## config.mk

```make
export PLATFORM = ihp-sg13g2
export DESIGN_NAME = tiny_fpga_cfg_loader_flat
export DESIGN_NICKNAME = d
export VERILOG_FILES = /design/src/rtl/tiny_fpga_pkg.sv /design/src/rtl/axi_stream_if.sv /design/src/rtl/cfg_word_packer.sv /design/src/rtl/tiny_fpga_cfg_loader.sv /design/src/flat_wrapper.sv
export SDC_FILE = /design/constraint.sdc
export NUM_CORES = 1
export LEC_CHECK = 0
export BUFFER_PORTS_ARGS = -buffer_cell sg13g2_buf_4
export CAP_MARGIN = 20
export CORE_MARGIN = 20
export CORE_UTILIZATION = 39
export DETAILED_ROUTE_END_ITERATION = 7
export PLACE_DENSITY_LB_ADDON = 0.3
export SYNTH_ARGS = -nofsm -noshare
export SYNTH_HDL_FRONTEND = slang
export SYNTH_SLANG_ARGS = --single-unit
```

## constraint.sdc

```tcl
create_clock -name clk -period 1.53 [get_ports clk]
set_clock_uncertainty 0.15 [all_clocks]
set_input_delay 0.153 -clock clk [delete_from_list [all_inputs] [get_ports clk]]
set_output_delay 0.153 -clock clk [all_outputs]
set_load 0.05 [all_outputs]
```

## src/rtl/tiny_fpga_pkg.sv

```systemverilog
`default_nettype none
// ============================================================================
//  Module      : tiny_fpga_pkg
//  Description : Types and constants shared by the tiny_fpga_2x2 fabric and
//                its configuration loader.
//                t_cfg_loader_state - loader sequencing states
//                CLB_COUNT_DEFAULT  - CLBs in the 2x2 fabric
//  Revision    : 1.0 - initial release
// ============================================================================
package tiny_fpga_pkg;

    localparam int CLB_COUNT_DEFAULT = 4;

    typedef enum logic [2:0] {
        ST_IDLE       = 3'd0,
        ST_CFG_PULSE  = 3'd1,
        ST_STREAM     = 3'd2,
        ST_WAIT_READY = 3'd3,
        ST_RUN        = 3'd4
    } t_cfg_loader_state;

endpackage : tiny_fpga_pkg
`default_nettype wire

```

## src/rtl/axi_stream_if.sv

```systemverilog
`default_nettype none
// ============================================================================
//  Module      : axi_stream_if
//  Description : Minimal AXI-stream bundle (tvalid/tready/tdata/tlast).
//                master: drives tvalid/tdata/tlast, samples tready
//                slave : the reverse
//  Revision    : 1.0 - initial release
// ============================================================================
interface axi_stream_if #(
    parameter int DATA_WIDTH = 16
);
    logic                  tvalid;
    logic                  tready;
    logic [DATA_WIDTH-1:0] tdata;
    logic                  tlast;

    modport master (output tvalid, output tdata, output tlast, input tready);
    modport slave  (input tvalid, input tdata, input tlast, output tready);
endinterface : axi_stream_if
`default_nettype wire

```

## src/rtl/cfg_word_packer.sv

```systemverilog
`default_nettype none
// ============================================================================
//  Module      : cfg_word_packer
//  Description : Packs bytes LSB-first into DATA_WIDTH words and presents
//                them on a valid/ready output register.
//  Ports       : clk, rst      clock, synchronous active-high reset
//                clear         zero the byte counter (start of a new load)
//                enable        allow byte acceptance
//                in_valid/in_data/in_ready   byte side handshake
//                in_last       tlast value captured with the completed word
//                out_valid/out_ready/out_data/out_last   word side
//  Revision    : 1.0 - initial release
// ============================================================================
module cfg_word_packer #(
    parameter int DATA_WIDTH = 16
)(
    input  logic                  clk,
    input  logic                  rst,
    input  logic                  clear,
    input  logic                  enable,
    input  logic                  in_valid,
    input  logic [7:0]            in_data,
    output logic                  in_ready,
    input  logic                  in_last,
    output logic                  out_valid,
    input  logic                  out_ready,
    output logic [DATA_WIDTH-1:0] out_data,
    output logic                  out_last
);

    localparam int BPW  = DATA_WIDTH / 8;
    localparam int BC_W = (BPW > 1) ? $clog2(BPW) : 1;
    localparam logic [BC_W-1:0] c_BYTE_LAST = BC_W'(BPW - 1);

    logic [BC_W-1:0]       r_byte_cnt;
    logic                  r_valid;
    logic [DATA_WIDTH-1:0] r_data;
    logic                  r_last;
    logic [DATA_WIDTH-1:0] w_word;
    logic                  w_complete;
    logic                  w_accept;
    logic                  w_load;
    logic                  w_xfer;

    assign w_complete = (r_byte_cnt == c_BYTE_LAST);
    // Registered terms only: a completing byte waits until the output
    // register is empty, so tready never reaches in_ready combinationally.
    assign in_ready   = enable && !(r_valid && w_complete);
    assign w_accept   = in_valid && in_ready;
    assign w_load     = w_accept && w_complete;
    assign w_xfer     = r_valid && out_ready;

    generate
        if (BPW > 1) begin : g_wide
            logic [DATA_WIDTH-9:0] r_acc;

            always_ff @(posedge clk) begin
                if (rst) begin
                    r_acc <= '0;
                end else if (w_accept && !w_complete) begin
                    for (int b = 0; b < BPW - 1; b++) begin
                        if (r_byte_cnt == BC_W'(b)) begin
                            r_acc[8*b +: 8] <= in_data;
                        end
                    end
                end
            end

            assign w_word = {in_data, r_acc};
        end else begin : g_narrow
            assign w_word = in_data;
        end
    endgenerate

    always_ff @(posedge clk) begin
        if (rst) begin
            r_byte_cnt <= '0;
            r_valid    <= 1'b0;
            r_data     <= '0;
            r_last     <= 1'b0;
        end else begin
            if (clear) begin
                r_byte_cnt <= '0;
            end else if (w_accept) begin
                r_byte_cnt <= w_complete ? '0 : r_byte_cnt + 1'b1;
            end

            // A reload in the same cycle as a transfer keeps valid high.
            if (w_load) begin
                r_valid <= 1'b1;
                r_data  <= w_word;
                r_last  <= in_last;
            end else if (w_xfer) begin
                r_valid <= 1'b0;
            end
        end
    end

    assign out_valid = r_valid;
    assign out_data  = r_data;
    assign out_last  = r_last;

endmodule : cfg_word_packer
`default_nettype wire

```

## src/rtl/tiny_fpga_cfg_loader.sv

```systemverilog
`default_nettype none
// ============================================================================
//  Module      : tiny_fpga_cfg_loader
//  Description : Configuration sequencer for the 2x2 fabric. Takes a byte
//                serial bitstream from the pins, packs it into fabric words,
//                streams it with tlast per CLB, waits for fab_cfg_ready and
//                then gates fab_run on the host command.
//  Ports       : clk, rst                 clock, synchronous active-high reset
//                host_start/host_run      configure pulse / run level
//                host_valid/host_data/host_ready   byte input handshake
//                busy, done, error        status (done/error sticky)
//                fab_cfg                  one-cycle config start pulse
//                fab_bitstream            config word stream (master)
//                fab_cfg_ready            fabric fully configured
//                fab_run                  fabric run enable
//  Revision    : 1.0 - initial release
// ============================================================================
module tiny_fpga_cfg_loader
    import tiny_fpga_pkg::*;
#(
    parameter int BITSTREAM_DATA_WIDTH = 16,
    parameter int CLB_COUNT            = CLB_COUNT_DEFAULT,
    parameter int WORDS_PER_CLB        = 2,
    parameter int TIMEOUT_CYCLES       = 64
)(
    input  logic         clk,
    input  logic         rst,
    input  logic         host_start,
    input  logic         host_run,
    input  logic         host_valid,
    input  logic [7:0]   host_data,
    output logic         host_ready,
    output logic         busy,
    output logic         done,
    output logic         error,
    output logic         fab_cfg,
    axi_stream_if.master fab_bitstream,
    input  logic         fab_cfg_ready,
    output logic         fab_run
);

    localparam int WC_W  = (WORDS_PER_CLB  > 1) ? $clog2(WORDS_PER_CLB)  : 1;
    localparam int CC_W  = (CLB_COUNT      > 1) ? $clog2(CLB_COUNT)      : 1;
    localparam int TMO_W = (TIMEOUT_CYCLES > 1) ? $clog2(TIMEOUT_CYCLES) : 1;
    localparam logic [WC_W-1:0]  c_WORD_LAST = WC_W'(WORDS_PER_CLB - 1);
    localparam logic [CC_W-1:0]  c_CLB_LAST  = CC_W'(CLB_COUNT - 1);
    localparam logic [TMO_W-1:0] c_TMO_LAST  = TMO_W'(TIMEOUT_CYCLES - 1);

    t_cfg_loader_state r_state;
    t_cfg_loader_state w_state_nxt;

    logic [WC_W-1:0]  r_word_cnt;
    logic [CC_W-1:0]  r_clb_cnt;
    logic [TMO_W-1:0] r_tmo_cnt;
    logic             r_done;
    logic             r_error;
    logic             r_fab_run;

    logic                            w_tvalid;
    logic                            w_tlast;
    logic [BITSTREAM_DATA_WIDTH-1:0] w_tdata;
    logic                            w_xfer;

    assign w_xfer = w_tvalid && fab_bitstream.tready;

    cfg_word_packer #(
        .DATA_WIDTH (BITSTREAM_DATA_WIDTH)
    ) u_packer (
        .clk       (clk),
        .rst       (rst),
        .clear     (r_state == ST_CFG_PULSE),
        .enable    (r_state == ST_STREAM),
        .in_valid  (host_valid),
        .in_data   (host_data),
        .in_ready  (host_ready),
        .in_last   (r_word_cnt == c_WORD_LAST),
        .out_valid (w_tvalid),
        .out_ready (fab_bitstream.tready),
        .out_data  (w_tdata),
        .out_last  (w_tlast)
    );

    always_comb begin
        w_state_nxt = r_state;
        case (r_state)
            ST_IDLE: begin
                if (host_start) begin
                    w_state_nxt = ST_CFG_PULSE;
                end else if (host_run && r_done) begin
                    w_state_nxt = ST_RUN;
                end
            end
            ST_CFG_PULSE: begin
                w_state_nxt = ST_STREAM;
            end
            ST_STREAM: begin
                if (w_xfer && w_tlast && (r_clb_cnt == c_CLB_LAST)) begin
                    w_state_nxt = ST_WAIT_READY;
                end
            end
            ST_WAIT_READY: begin
                // cfg_ready is tested first so it wins over a coincident timeout.
                if (fab_cfg_ready || (r_tmo_cnt == c_TMO_LAST)) begin
                    w_state_nxt = ST_IDLE;
                end
            end
            ST_RUN: begin
                if (host_start) begin
                    w_state_nxt = ST_CFG_PULSE;
                end else if (!host_run) begin
                    w_state_nxt = ST_IDLE;
                end
            end
            default: begin
                w_state_nxt = ST_IDLE;
            end
        endcase
    end

    always_ff @(posedge clk) begin
        if (rst) begin
            r_state    <= ST_IDLE;
            r_word_cnt <= '0;
            r_clb_cnt  <= '0;
            r_tmo_cnt  <= '0;
            r_done     <= 1'b0;
            r_error    <= 1'b0;
            r_fab_run  <= 1'b0;
        end else begin
            r_state   <= w_state_nxt;
            r_fab_run <= (w_state_nxt == ST_RUN);

            // Only IDLE/RUN can move to CFG_PULSE: that is a new load.
            if (w_state_nxt == ST_CFG_PULSE) begin
                r_done  <= 1'b0;
                r_error <= 1'b0;
            end

            case (r_state)
                ST_CFG_PULSE: begin
                    r_word_cnt <= '0;
                    r_clb_cnt  <= '0;
                    r_tmo_cnt  <= '0;
                end
                ST_STREAM: begin
                    if (w_xfer) begin
                        if (w_tlast) begin
                            r_word_cnt <= '0;
                            r_clb_cnt  <= (r_clb_cnt == c_CLB_LAST) ? '0 : r_clb_cnt + 1'b1;
                        end else begin
                            r_word_cnt <= r_word_cnt + 1'b1;
                        end
                    end
                end
                ST_WAIT_READY: begin
                    if (fab_cfg_ready) begin
                        r_done <= 1'b1;
                    end else if (r_tmo_cnt == c_TMO_LAST) begin
                        r_error <= 1'b1;
                    end else begin
                        r_tmo_cnt <= r_tmo_cnt + 1'b1;
                    end
                end
                default: begin
                end
            endcase
        end
    end

    assign busy    = (r_state == ST_CFG_PULSE) || (r_state == ST_STREAM) ||
                     (r_state == ST_WAIT_READY);
    assign done    = r_done;
    assign error   = r_error;
    assign fab_cfg = (r_state == ST_CFG_PULSE);
    assign fab_run = r_fab_run;

    assign fab_bitstream.tvalid = w_tvalid;
    assign fab_bitstream.tdata  = w_tdata;
    assign fab_bitstream.tlast  = w_tlast;

endmodule : tiny_fpga_cfg_loader
`default_nettype wire

```

## src/flat_wrapper.sv

```systemverilog
// flat-port wrapper written by rule: the top's interface ports become plain ports
module tiny_fpga_cfg_loader_flat import tiny_fpga_pkg::*;
#(
    parameter int BITSTREAM_DATA_WIDTH = 16,
    parameter int CLB_COUNT            = CLB_COUNT_DEFAULT,
    parameter int WORDS_PER_CLB        = 2,
    parameter int TIMEOUT_CYCLES       = 64
)
  (clk, rst, host_start, host_run, host_valid, host_data, host_ready, busy, done, error, fab_cfg, fab_cfg_ready, fab_run, fab_bitstream_tvalid, fab_bitstream_tdata, fab_bitstream_tlast, fab_bitstream_tready);
  axi_stream_if #(.DATA_WIDTH(16)) fab_bitstream_i ();
  input  logic clk;
  input  logic rst;
  input  logic host_start;
  input  logic host_run;
  input  logic host_valid;
  input  logic [7:0] host_data;
  output logic host_ready;
  output logic busy;
  output logic done;
  output logic error;
  output logic fab_cfg;
  input  logic fab_cfg_ready;
  output logic fab_run;
  output wire logic [$bits(fab_bitstream_i.tvalid)-1:0] fab_bitstream_tvalid;
  output wire logic [$bits(fab_bitstream_i.tdata)-1:0] fab_bitstream_tdata;
  output wire logic [$bits(fab_bitstream_i.tlast)-1:0] fab_bitstream_tlast;
  input wire logic [$bits(fab_bitstream_i.tready)-1:0] fab_bitstream_tready;
  assign fab_bitstream_tvalid = fab_bitstream_i.tvalid;
  assign fab_bitstream_tdata = fab_bitstream_i.tdata;
  assign fab_bitstream_tlast = fab_bitstream_i.tlast;
  assign fab_bitstream_i.tready = fab_bitstream_tready;
  tiny_fpga_cfg_loader #(.BITSTREAM_DATA_WIDTH(BITSTREAM_DATA_WIDTH), .CLB_COUNT(CLB_COUNT), .WORDS_PER_CLB(WORDS_PER_CLB), .TIMEOUT_CYCLES(TIMEOUT_CYCLES)) u_core (.clk(clk), .rst(rst), .host_start(host_start), .host_run(host_run), .host_valid(host_valid), .host_data(host_data), .host_ready(host_ready), .busy(busy), .done(done), .error(error), .fab_cfg(fab_cfg), .fab_bitstream(fab_bitstream_i), .fab_cfg_ready(fab_cfg_ready), .fab_run(fab_run));
endmodule
```

# ---- Yosys cells after proc, flatten, opt, wreduce, memory -nomap -nowiden
# Cells that the tools add are included.
dict set report word_totals {
  reg_bits 42
  latch_bits 0
  mem_count 0
  word_cells 79
  ramBits 0
  mem_bits_ro 0
  in_bits 15
  out_inout_bits 24
}
dict set report op_classes {
  n_lt_le_gt_ge 0
  add_sub_neg 4
  n_reduce_logical 23
  n_div 0
  mux 27
  multipliers 0
  shifts 0
  eq_ne 12
  n_bitwise 1
}
# cell count
set ops {}
lappend ops {{2-to-1 mux 3 bit} 6}
lappend ops {{one-hot mux 3 bit (5 select lines)} 1}
lappend ops {{2-to-1 mux 1 bit} 12}
lappend ops {{2-to-1 mux 6 bit} 2}
lappend ops {{one-hot mux 6 bit (2 select lines)} 1}
lappend ops {{logical AND 1 bit} 9}
lappend ops {{adder 6 x 1 -> 6 bit (second input constant)} 1}
lappend ops {{== test 3 x 1 -> 1 bit (second input constant)} 2}
lappend ops {{== test 3 x 2 -> 1 bit (second input constant)} 2}
lappend ops {{== test 3 bit (second input constant)} 2}
lappend ops {{== test 6 bit (second input constant)} 1}
lappend ops {{2-to-1 mux 2 bit} 3}
lappend ops {{AND reduction 3 bit} 2}
lappend ops {{nonzero test 2 bit} 3}
lappend ops {{inequality test 2 x 1 -> 1 bit (second input constant)} 2}
lappend ops {{inequality test 2 bit (second input constant)} 2}
lappend ops {{one-hot mux 2 bit (2 select lines)} 1}
lappend ops {{AND reduction 2 bit} 2}
lappend ops {{zero test 3 bit} 1}
lappend ops {{logical OR 1 bit} 3}
lappend ops {{adder 1 bit (second input constant)} 2}
lappend ops {{adder 2 x 1 -> 2 bit (second input constant)} 1}
lappend ops {{== test 2 bit (second input constant)} 1}
lappend ops {{zero test 1 bit} 2}
lappend ops {{other kinds (3)} 3}

# ---- Longest topological paths before layout
# Gate-level depths: netlist of run 1.
dict set report logic_depth {
  depth_word 10
  ltp_mapped 7
}

# ---- Modules after synthesis
# A second synthesis of run 1 with hierarchy kept.
dict set report unflattened {
  hier_cells 196
  hier_area_um2 3706.7
}
# module area_per_inst_um2 cells_each instances
set by_module_without_submodules {}
lappend by_module_without_submodules {cfg_word_packer 2262.6 104 1}
lappend by_module_without_submodules {tiny_fpga_cfg_loader 1444.2 92 1}

# ---- Worst setup path before layout of run 1
# No wires, ideal clock.
dict set report synth_path {
  path_type {flip-flop to flip-flop}
  start {register, netlist name u_core.fab_run}
  end {register u_core.r_tmo_cnt[4]}
  synth_period_minus_slack_ps 1269
  setup_slack_ps 261
  t_required_ps 1254
  stages_incl_launch_ff 6
  path_buffers 1
  arrival_time_ps 993
  setup_time_ps 126
  path_cell_list {dfrbpq_1 > buf_16 > nand3b_1 > nor3_2 > nand4_1 > a21oi_1}
}
# element line_no
set synth_lines {}
lappend synth_lines {{to (signal assigned)} tiny_fpga_cfg_loader.sv:161} ;# r_tmo_cnt <= r_tmo_cnt + 1'b1;
lappend synth_lines {{to (decl)} tiny_fpga_cfg_loader.sv:54} ;# logic [TMO_W-1:0] r_tmo_cnt;

# ---- Worst setup path in the final report of run 1
dict set report layout_path {
  start {register u_core.r_state[1]}
  end {output port fab_cfg}
}
dict set report layout_via {
  elab_chain_cells 1
}
# element line_no
set layout_rtl {}
lappend layout_rtl {{from (decl)} tiny_fpga_cfg_loader.sv:49} ;# t_cfg_loader_state r_state;
lappend layout_rtl {{from (signal assigned)} tiny_fpga_cfg_loader.sv:130} ;# r_state <= w_state_nxt;
lappend layout_rtl {{== test 3 x 1 -> 1 bit} tiny_fpga_cfg_loader.sv:174} ;# assign fab_cfg = (r_state == ST_CFG_PULSE);
lappend layout_rtl {{to (decl)} flat_wrapper.sv:21} ;# output logic fab_cfg;
# Every way passes these cells.

==> results.md, run 1 <==
* Seq/Total Area, Yosys at 54.5%
* Site Rows at 25
* Slew @ Worst Pin at 0.375 ns
* GRT Overall Usage at 5.23%
* Crit path max fanout at 6
* Largest family of logic cells by synthesized area: simple AND/OR/NAND/NOR gates
* Yosys top cell by area: dfrbpq_1
* Simple-gate share of the synthesized area at 26.5%
* Place WS at 0.253 ns
* Clk root buf: buf_4
* Clock-pin slew on the worst setup and hold paths at 0.05 ns
* Routed WL at 6860 um
* Distinct cells, synth at 32
* Crit-path cells: buf_1 -> buf_1 -> inv_1 -> nand2_2 -> inv_1 -> buf_4
* Synth area leaders: dfrbpq_1 54%, nand2_1 12%, a21oi_1 9.1%
* Crit. Startpoint: u_core.r_state[1]
* Worst r2r src: u_core.r_state[0]
* Synth top area share at 54.5%
* Die Width at 137 um
* First-pass GRT wire length at 11,200 um
* Vias per cell at 5.36
* Mean Syn Cell Area at 16.5 um^2
* Register area at 0.00201 mm^2
* Post-synthesis compound-gate area fraction at 12.2%
* Initial core utilization at 40.2%
* Worst hold slack at 0.00353 ns
* Final core occ at 53.0%
* Max incr delay on CP at 0.21 ns
* Worst Hold Class: in2reg
* Setup violators final at 0
* Layout filler cell count at 526
* Die height at 137 um
* Vias in the first global route at 1,887
* Initial DRC count at 115
* Nets at 345
* Worst R2R End: u_core.fab_run
* Layout cell share with drive strength beyond 1 at 15.2%
* Finished Layout Cells at 335
* HPWL after detailed placement at 5310 um
* Worst IR Drop VDD at 0.00399 V
* Mux cell area share after synthesis at 0.492%
* Area of the multi-input gates at 0.00145 mm^2
* CTS tree: done
* RSZ-0062 raised after global routing: false
* Max_cap viols at 0
* F_max at 722 MHz
* Reg2Reg Depth at 4
* Initial antenna violation count at 0
* P_leak at 0.292 uW
* DRT Pass-1 Iters at 4
* Mapped Area at 0.00369 mm^2
* FF+latch count, synth at 41
* Power per Cell Area at 434 mW/mm^2
* R2R setup slack at 0.27 ns
* Pin count of the biggest net entering global routing at 9
* Critical Path Sink: fab_cfg
* Final GP Congestion at 0.501
* N_diodes at 0
* Most common cell after layout, fill and taps aside: nand2_1
* Core Area at 0.00916 mm^2
* Crit path capture type: output port
* CTS sink count at 41
* CP Class: reg2out
* Routed len/inst at 20.5 um
* Port bufs at 38
* Leading cell types in the layout, fill and taps excluded: 59 x nand2_1, 47 x buf_4, 41 x dfrbpq_1, 41 x tiehi, 37 x a21oi_1
* Die area at 0.0188 mm^2
* Remaining global-route overflow at 0
* Max-fanout violation count at 0
* Synth warnings at 1
* Final Hold Viols at 0
* Clock latency on the worst-skew pair at 0.23 ns
* Critical-path top delay cell: dfrbpq_1
* Setup TNS at 0 ns
* Clock Tree Buf Depth at 2
* Pins Over Slew Limit at 0
* DRC violations left at 0
* CP arrival at 1.08 ns
* Final ANT Viol Nets at 0
* H-tree Lvls at 3
* Fin crit share at 90.5%
* WP data required at 1.23 ns
* Syn Inst Count at 224
* TritonCTS buffer count at 9
* Area Overhead vs Synth at 31.6%
* Status: complete, no violations
* Slew Limit Headroom at 85.0%
* Ports at 39
* Setup Buffers After CTS at 0
* Dpl cells at 307
* Final WS setup at 0.146 ns
* Crit path launch type: register
* # Taps at 0
* Final worst path period need at 1.38 ns
* XOR/XNOR share of the synthesized area at 0%
* DR vias at 1,797
-- worst min-delay path by stage --
stage,start,depth (start not counted),to
floorplan,host_start,1,u_core.fab_run
finish,fab_bitstream_tready,3,u_core.u_packer.out_valid
detailed placement,u_core.u_packer.g_wide.r_acc[0],2,u_core.u_packer.out_data[0]
global placement,u_core.u_packer.g_wide.r_acc[2],2,u_core.u_packer.out_data[2]
CTS,fab_bitstream_tready,3,u_core.u_packer.out_valid
global route,fab_bitstream_tready,3,u_core.u_packer.out_valid
-- cell usage after synthesis, drive strengths merged --
cell type	n
and4	2
nand2	60
and2	1
nand3b	4
a22oi	3
or2	3
nand4	6
nor3	4
dfrbpq	41
a21oi	37
a221oi	1
o21ai	6
buf	13
nand2b	6
a21o	1
nor2	7
or4	2
and3	3
tiehi	1
nor4	5
inv	9
nor2b	4
mux2	1
or3	1
nand3	3
-- layout make-up --
cell class | count | share of cell area [%]
Clock buffer | 9 | 2.69
Clock inverter | 7 | 0.785
Inverter | 9 | 1.01
Multi-Input combinational cell | 160 | 29.9
Sequential cell | 41 | 41.4
Tie cell | 41 | 6.13
Timing Repair Buffer | 68 | 18.1
-- metal layers --
layer / GRT usage (%) / up-vias / wire length (um)
Metal1: - / 971 / -
Metal2: 13.5 / 793 / 3790
Metal3: 8.11 / 33 / 2950
Metal4: 0 / 0 / 111
Metal5: 0 / - / 0
-- state kept, by name, summed over array words and instances (netlist names), 2 cells and up --
signal	cells
u_core.r_clb_cnt	2
u_core.r_tmo_cnt	6
u_core.r_state	2
u_core.u_packer.g_wide.r_acc	8
u_core.u_packer.out_data	16
-- worst max-delay path: cells and delay by family (launching register included) --
kind / cells / cell delay (ns)
buffers and inverters: 5 / 0.54
and+or+nand+nor: 1 / 0.11
DFF: 1 / 0.21
-- power breakdown --
part | switching, uW | internal (uW) | total [uW]
sequential | 6.83 | 1460 | 1470
combinational | 81.1 | 62.0 | 143
clock | 265 | 230 | 496
total | 353 | 1750 | 2110
-- cells by family after synthesis --
family / after synthesis
buffers and inverters: 22
multiplexers: 1
flip-flops: 41
other: 1
AO/OA/AOI/OAI: 48
AND/OR/NAND/NOR: 111
-- stage by stage --
| stage | instance area, um^2 | power [uW] |
|---|---|---|
| 5_1_grt | 4850 | 2180 |
| 2_1_floorplan | 3980 | 1560 |
| 6_report | 4850 | 2110 |
| 3_5_place_dp | 4480 | 1610 |
| 4_1_cts | 4850 | 2120 |
| 3_3_place_gp | 4480 | 1610 |
-- repair_timing --
| action | in CTS | in global routing |
|---|---|---|
| hold buffers | 12 | 0 |
| setup endpoints to repair | 0 | 1 |
| hold endpoints to repair | 20 | 0 |
| resized for setup | 0 | 1 |
No activity file was read; power rests on OpenSTA's default activity.
==> run 2: changes to the inputs <==
==> constraint.sdc (replaced) <==
create_clock -name clk -period 1.7 [get_ports clk]
set_clock_uncertainty 0.15 [all_clocks]
set_input_delay 0.17 -clock clk [delete_from_list [all_inputs] [get_ports clk]]
set_output_delay 0.17 -clock clk [all_outputs]
set_load 0.05 [all_outputs]
==> run 2 against run 1 <==
Against the previous run: hold slack improved by 0.016 ns; die area unchanged; count of clock-buffer cells in the layout unchanged; via count decreased by 0.17%; register-to-register slack improved by 0.03 ns; cell count decreased by 0.60%; sequential cell count unchanged; power decreased by 10%.
==> results.md, run 2 (synthesis gave the netlist of run 1 again) <==
* Max-fanout violation count at 0
* Reg2Reg Depth at 5
* Worst R2R End: u_core.fab_run
* Worst hold slack at 0.0191 ns
* Pins Over Slew Limit at 0
* Final Hold Viols at 0
* CTS tree: done
* Clock-pin slew on the worst setup and hold paths at 0.05 ns
* Leading cell types in the layout, fill and taps excluded: 60 x nand2_1, 47 x buf_4, 41 x dfrbpq_1, 41 x tiehi, 37 x a21oi_1
* Status: complete, no violations
* Clock latency on the worst-skew pair at 0.23 ns
* RSZ-0062 raised after global routing: false
* Layout filler cell count at 544
* Clk root buf: buf_4
* GRT Overall Usage at 5.32%
* Nets at 343
* Site Rows at 25
* Final worst path period need at 1.52 ns
* CTS sink count at 41
* F_max at 660 MHz
* Pin count of the biggest net entering global routing at 9
* Die height at 137 um
* Crit path capture type: output port
* Number of flip-flops under the largest register name at 16
* DR vias at 1,794
* Initial antenna violation count at 0
* Core Area at 0.00916 mm^2
* Routed len/inst at 20.7 um
* Final ANT Viol Nets at 0
* Worst Hold Class: in2reg
* P_leak at 0.290 uW
* TritonCTS buffer count at 9
* CP arrival at 1.20 ns
* DRT Pass-1 Iters at 4
* Remaining global-route overflow at 0
* Vias in the first global route at 1,856
* Area of the multi-input gates at 0.00145 mm^2
* Final instance area at 0.00484 mm^2
* Worst r2r src: u_core.r_state[1]
* H-tree Lvls at 3
* Placed inst area at 0.00447 mm^2
* Fin crit share at 89.1%
* Setup TNS at 0 ns
* WP data required at 1.38 ns
* Port bufs at 38
* Metal2 capacity usage during global routing at 14.1%
* Crit path max fanout at 7
* Initial DRC count at 116
* Ports at 39
* GR peak layer: Metal2
* Slew Limit Headroom at 86.2%
* Final GP Congestion at 0.502
* Hold path endpoint: u_core.u_packer.out_valid
* Vias per cell at 5.39
* Crit path launch type: register
* Routed WL at 6890 um
* # Taps at 0
* Worst IR Drop VDD at 0.00363 V
* N_diodes at 0
* Setup violators final at 0
* Die Width at 137 um
* Most common cell after layout, fill and taps aside: nand2_1
* R2R setup slack at 0.30 ns
* Setup Buffers After CTS at 0
* Layout cell share with drive strength beyond 1 at 15.3%
* Overall power at 1890 uW
* Register area at 0.00201 mm^2
* Slew @ Worst Pin at 0.347 ns
* Area Overhead vs Synth at 31.2%
* Die area at 0.0188 mm^2
* DRC violations left at 0
* Power per Cell Area at 390 mW/mm^2
* CP Class: reg2out
* Final WS setup at 0.185 ns
* Metal3 Resource Use GR at 7.99%
* Hold depth at 3
* Max_cap viols at 0
* GR Layer Usage Metal4 at 0%
* Min-delay src: fab_bitstream_tready
* Initial core utilization at 40.2%
* Place WS at 0.367 ns
* Clock Tree Buf Depth at 2
* HPWL after detailed placement at 5250 um
* First-pass GRT wire length at 11,300 um
-- run 2: cell count changes in the layout (fill, tap and decap cells not counted), sizes merged --
cell  change
buf       -2
-- run 2: stage by stage --
step / utilization [%] / std cells
2_1_floorplan: - / 264
3_3_place_gp: 48.8 / 305
3_5_place_dp: 48.8 / 305
4_1_cts: 52.6 / 332
5_1_grt: 52.8 / 333
6_report: 52.8 / 333
-- run 2: repair_timing --
action	in CTS	in global routing
hold endpoints to repair	19	1
hold buffers	11	1
resized for setup	0	0
-- run 2: report_power, final --
| group | switching [uW] | total (uW) | internal, uW |
|---|---|---|---|
| logic | 72.5 | 128 | 55.0 |
| registers | 7.85 | 1320 | 1320 |
| clock network | 228 | 435 | 207 |
-- run 2: layout make-up --
type	instances	area share, %
Timing Repair Buffer	66	17.9
Clock inverter	7	0.788
Inverter	9	1.01
Sequential cell	41	41.5
Tie cell	41	6.15
Multi-Input combinational cell	160	29.9
Clock buffer	9	2.70
-- run 2: critical path, stage by stage (launching register included) --
cell and delay [ns]:
dfrbpq_1 0.22, buf_1 0.15, nor2b_1 0.17, nand2_1 0.20, inv_1 0.08, buf_4 0.14
-- run 2: worst max path at each step --
stage,start,endpoint,slack (ns),depth (start not counted)
floorplan,u_core.fab_run,host_ready,0.42,4
global placement,u_core.fab_run,u_core.r_tmo_cnt[4],0.43,5
detailed placement,u_core.fab_run,u_core.r_tmo_cnt[4],0.37,5
CTS,u_core.fab_run,fab_cfg,0.14,5
global route,u_core.fab_run,fab_cfg,0.02,5
finish,u_core.fab_run,fab_cfg,0.18,5
-- run 2: metal layers --
metal / vias to the layer above / wire length, um
Metal1: 965 / -
Metal2: 787 / 3770
Metal3: 42 / 2940
Metal4: 0 / 178
Metal5: - / 0
==> run 3: changes to the inputs <==
--- a/config.mk
+++ b/config.mk
@@ -8,7 +8,7 @@
 export BUFFER_PORTS_ARGS = -buffer_cell sg13g2_buf_4
 export CAP_MARGIN = 20
 export CORE_MARGIN = 20
-export CORE_UTILIZATION = 39
+export CORE_UTILIZATION = 50
 export DETAILED_ROUTE_END_ITERATION = 7
 export PLACE_DENSITY_LB_ADDON = 0.3
 export SYNTH_ARGS = -nofsm -noshare
==> run 3 against run 2 <==
Against the previous run: sequential cell count unchanged; core utilization up 15 points; setup slack worse by 0.031 ns; cell count unchanged; via count up 1.0%; power about the same; largest power group unchanged.
==> results.md, run 3 (synthesis gave the netlist of run 1 again) <==
* Crit path max fanout at 7
* Worst IR Drop VDD at 0.00364 V
* Slew @ Worst Pin at 0.384 ns
* Setup Buffers After CTS at 0
* Max-fanout violation count at 0
* Routed len/inst at 20.8 um
* CP arrival at 1.23 ns
* Final core occ at 68.0%
* Nets at 343
* First-pass GRT wire length at 11,200 um
* CTS sink count at 41
* Initial core utilization at 51.9%
* DR vias at 1,812
* Vias per cell at 5.44
* Worst Hold Class: in2reg
* Crit path capture type: output port
* Final worst path period need at 1.55 ns
* Routed WL at 6940 um
* Area Overhead vs Synth at 31.1%
* Final WS setup at 0.153 ns
* Number of flip-flops under the largest register name at 16
* RSZ-0062 raised after global routing: false
* Max_cap viols at 0
* HPWL after detailed placement at 5190 um
* Place WS at 0.343 ns
* Slew Limit Headroom at 84.7%
* Setup TNS at 0 ns
* Leading cell types in the layout, fill and taps excluded: 60 x nand2_1, 47 x buf_4, 41 x dfrbpq_1, 41 x tiehi, 37 x a21oi_1
* Most common cell after layout, fill and taps aside: nand2_1
* Initial antenna violation count at 0
* CTS tree: done
* Clock latency on the worst-skew pair at 0.23 ns
* Critical-path top delay cell: dfrbpq_1
* Clock Tree Buf Depth at 2
* Final GP Congestion at 0.491
* CP Class: reg2out
* Initial DRC count at 68
* Site Rows at 22
* DRT Pass-1 Iters at 4
* Setup violators final at 0
* Pins Over Slew Limit at 0
* Clk root buf: buf_4
* Status: complete, no violations
* Post_cts resized at 0
* # Taps at 0
* Die height at 126 um
* Clock-pin slew on the worst setup and hold paths at 0.05 ns
* Remaining global-route overflow at 0
* Min-delay src: fab_bitstream_tready
* Crit path launch type: register
* Port bufs at 38
* WP data required at 1.38 ns
* Layout cell share with drive strength beyond 1 at 15.0%
* Vias in the first global route at 1,894
* Ports at 39
* Max incr delay on CP at 0.22 ns
* Die Width at 126 um
* Die area at 0.0158 mm^2
* Crit. Startpoint: u_core.fab_run
* DRC violations left at 0
* F_max at 647 MHz
* N_diodes at 0
* Fin crit share at 91.0%
* Pin count of the biggest net entering global routing at 9
* Core Area at 0.00711 mm^2
* H-tree Lvls at 3
* GRT Overall Usage at 6.31%
* Final ANT Viol Nets at 0
* Power per Cell Area at 390 mW/mm^2
* TritonCTS buffer count at 9
* P_leak at 0.170 uW
* Crit-path cells: buf_1 -> nor2b_1 -> nand2_1 -> inv_1 -> buf_4
* Final Hold Viols at 0
* Worst r2r src: u_core.r_state[1]
-- run 3: metal layers --
metal	GRT usage, %	vias to the layer above	wire length [um]
Metal5	0	-	0
Metal4	0.449	0	317
Metal3	9.53	48	3060
Metal2	16.2	800	3560
Metal1	-	964	-
-- run 3: worst paths after layout --
| kind | to | slack, ns | cells past startpoint |
|---|---|---|---|
| worst min-delay path | u_core.u_packer.out_valid | 0.02 | 3 |
| worst max register to register | u_core.u_packer.out_data[15] | 0.26 | 5 |
| worst min register to register | u_core.u_packer.out_data[4] | 0.15 | 2 |
| worst max-delay path | fab_cfg | 0.15 | 5 |
-- run 3: cell type report --
class / instances / area (um^2)
repair buffers: 66 / 864
clock buffers: 9 / 131
tie cells: 41 / 298
clock inverters: 7 / 38.1
flip-flops and latches: 41 / 2010
multi-input cells: 160 / 1450
inverters: 9 / 49.0
fillers: 342 / 2270
-- run 3: metrics by stage --
step / std cells / hold slack, ns / power (uW) / cell area (um^2)
floorplan: 264 / 0.0803 / 1410 / 3980
global placement: 305 / 0.131 / 1450 / 4470
detailed placement: 305 / 0.135 / 1450 / 4470
CTS: 332 / 0.00644 / 1890 / 4820
global route: 333 / 0.0162 / 1940 / 4830
finish: 333 / 0.0213 / 1890 / 4830
-- run 3: repair_timing --
item / CTS / global route
endpoints found under the setup margin: 0 / 0
endpoints found under the hold margin: 18 / 1
hold buffers: 11 / 1
-- run 3: power by group --
group | switching [uW] | total [uW] | internal (uW)
Sequential | 7.07 | 1320 | 1320
Combinational | 73.9 | 129 | 54.6
Clock | 228 | 435 | 207
Total | 309 | 1890 | 1580
-- run 3: critical path: cells and delay by family, from the launching register on --
kind,cells,cell delay [ns]
AND/OR/NAND/NOR,2,0.38
buffers and inverters,3,0.39
flip-flops,1,0.22
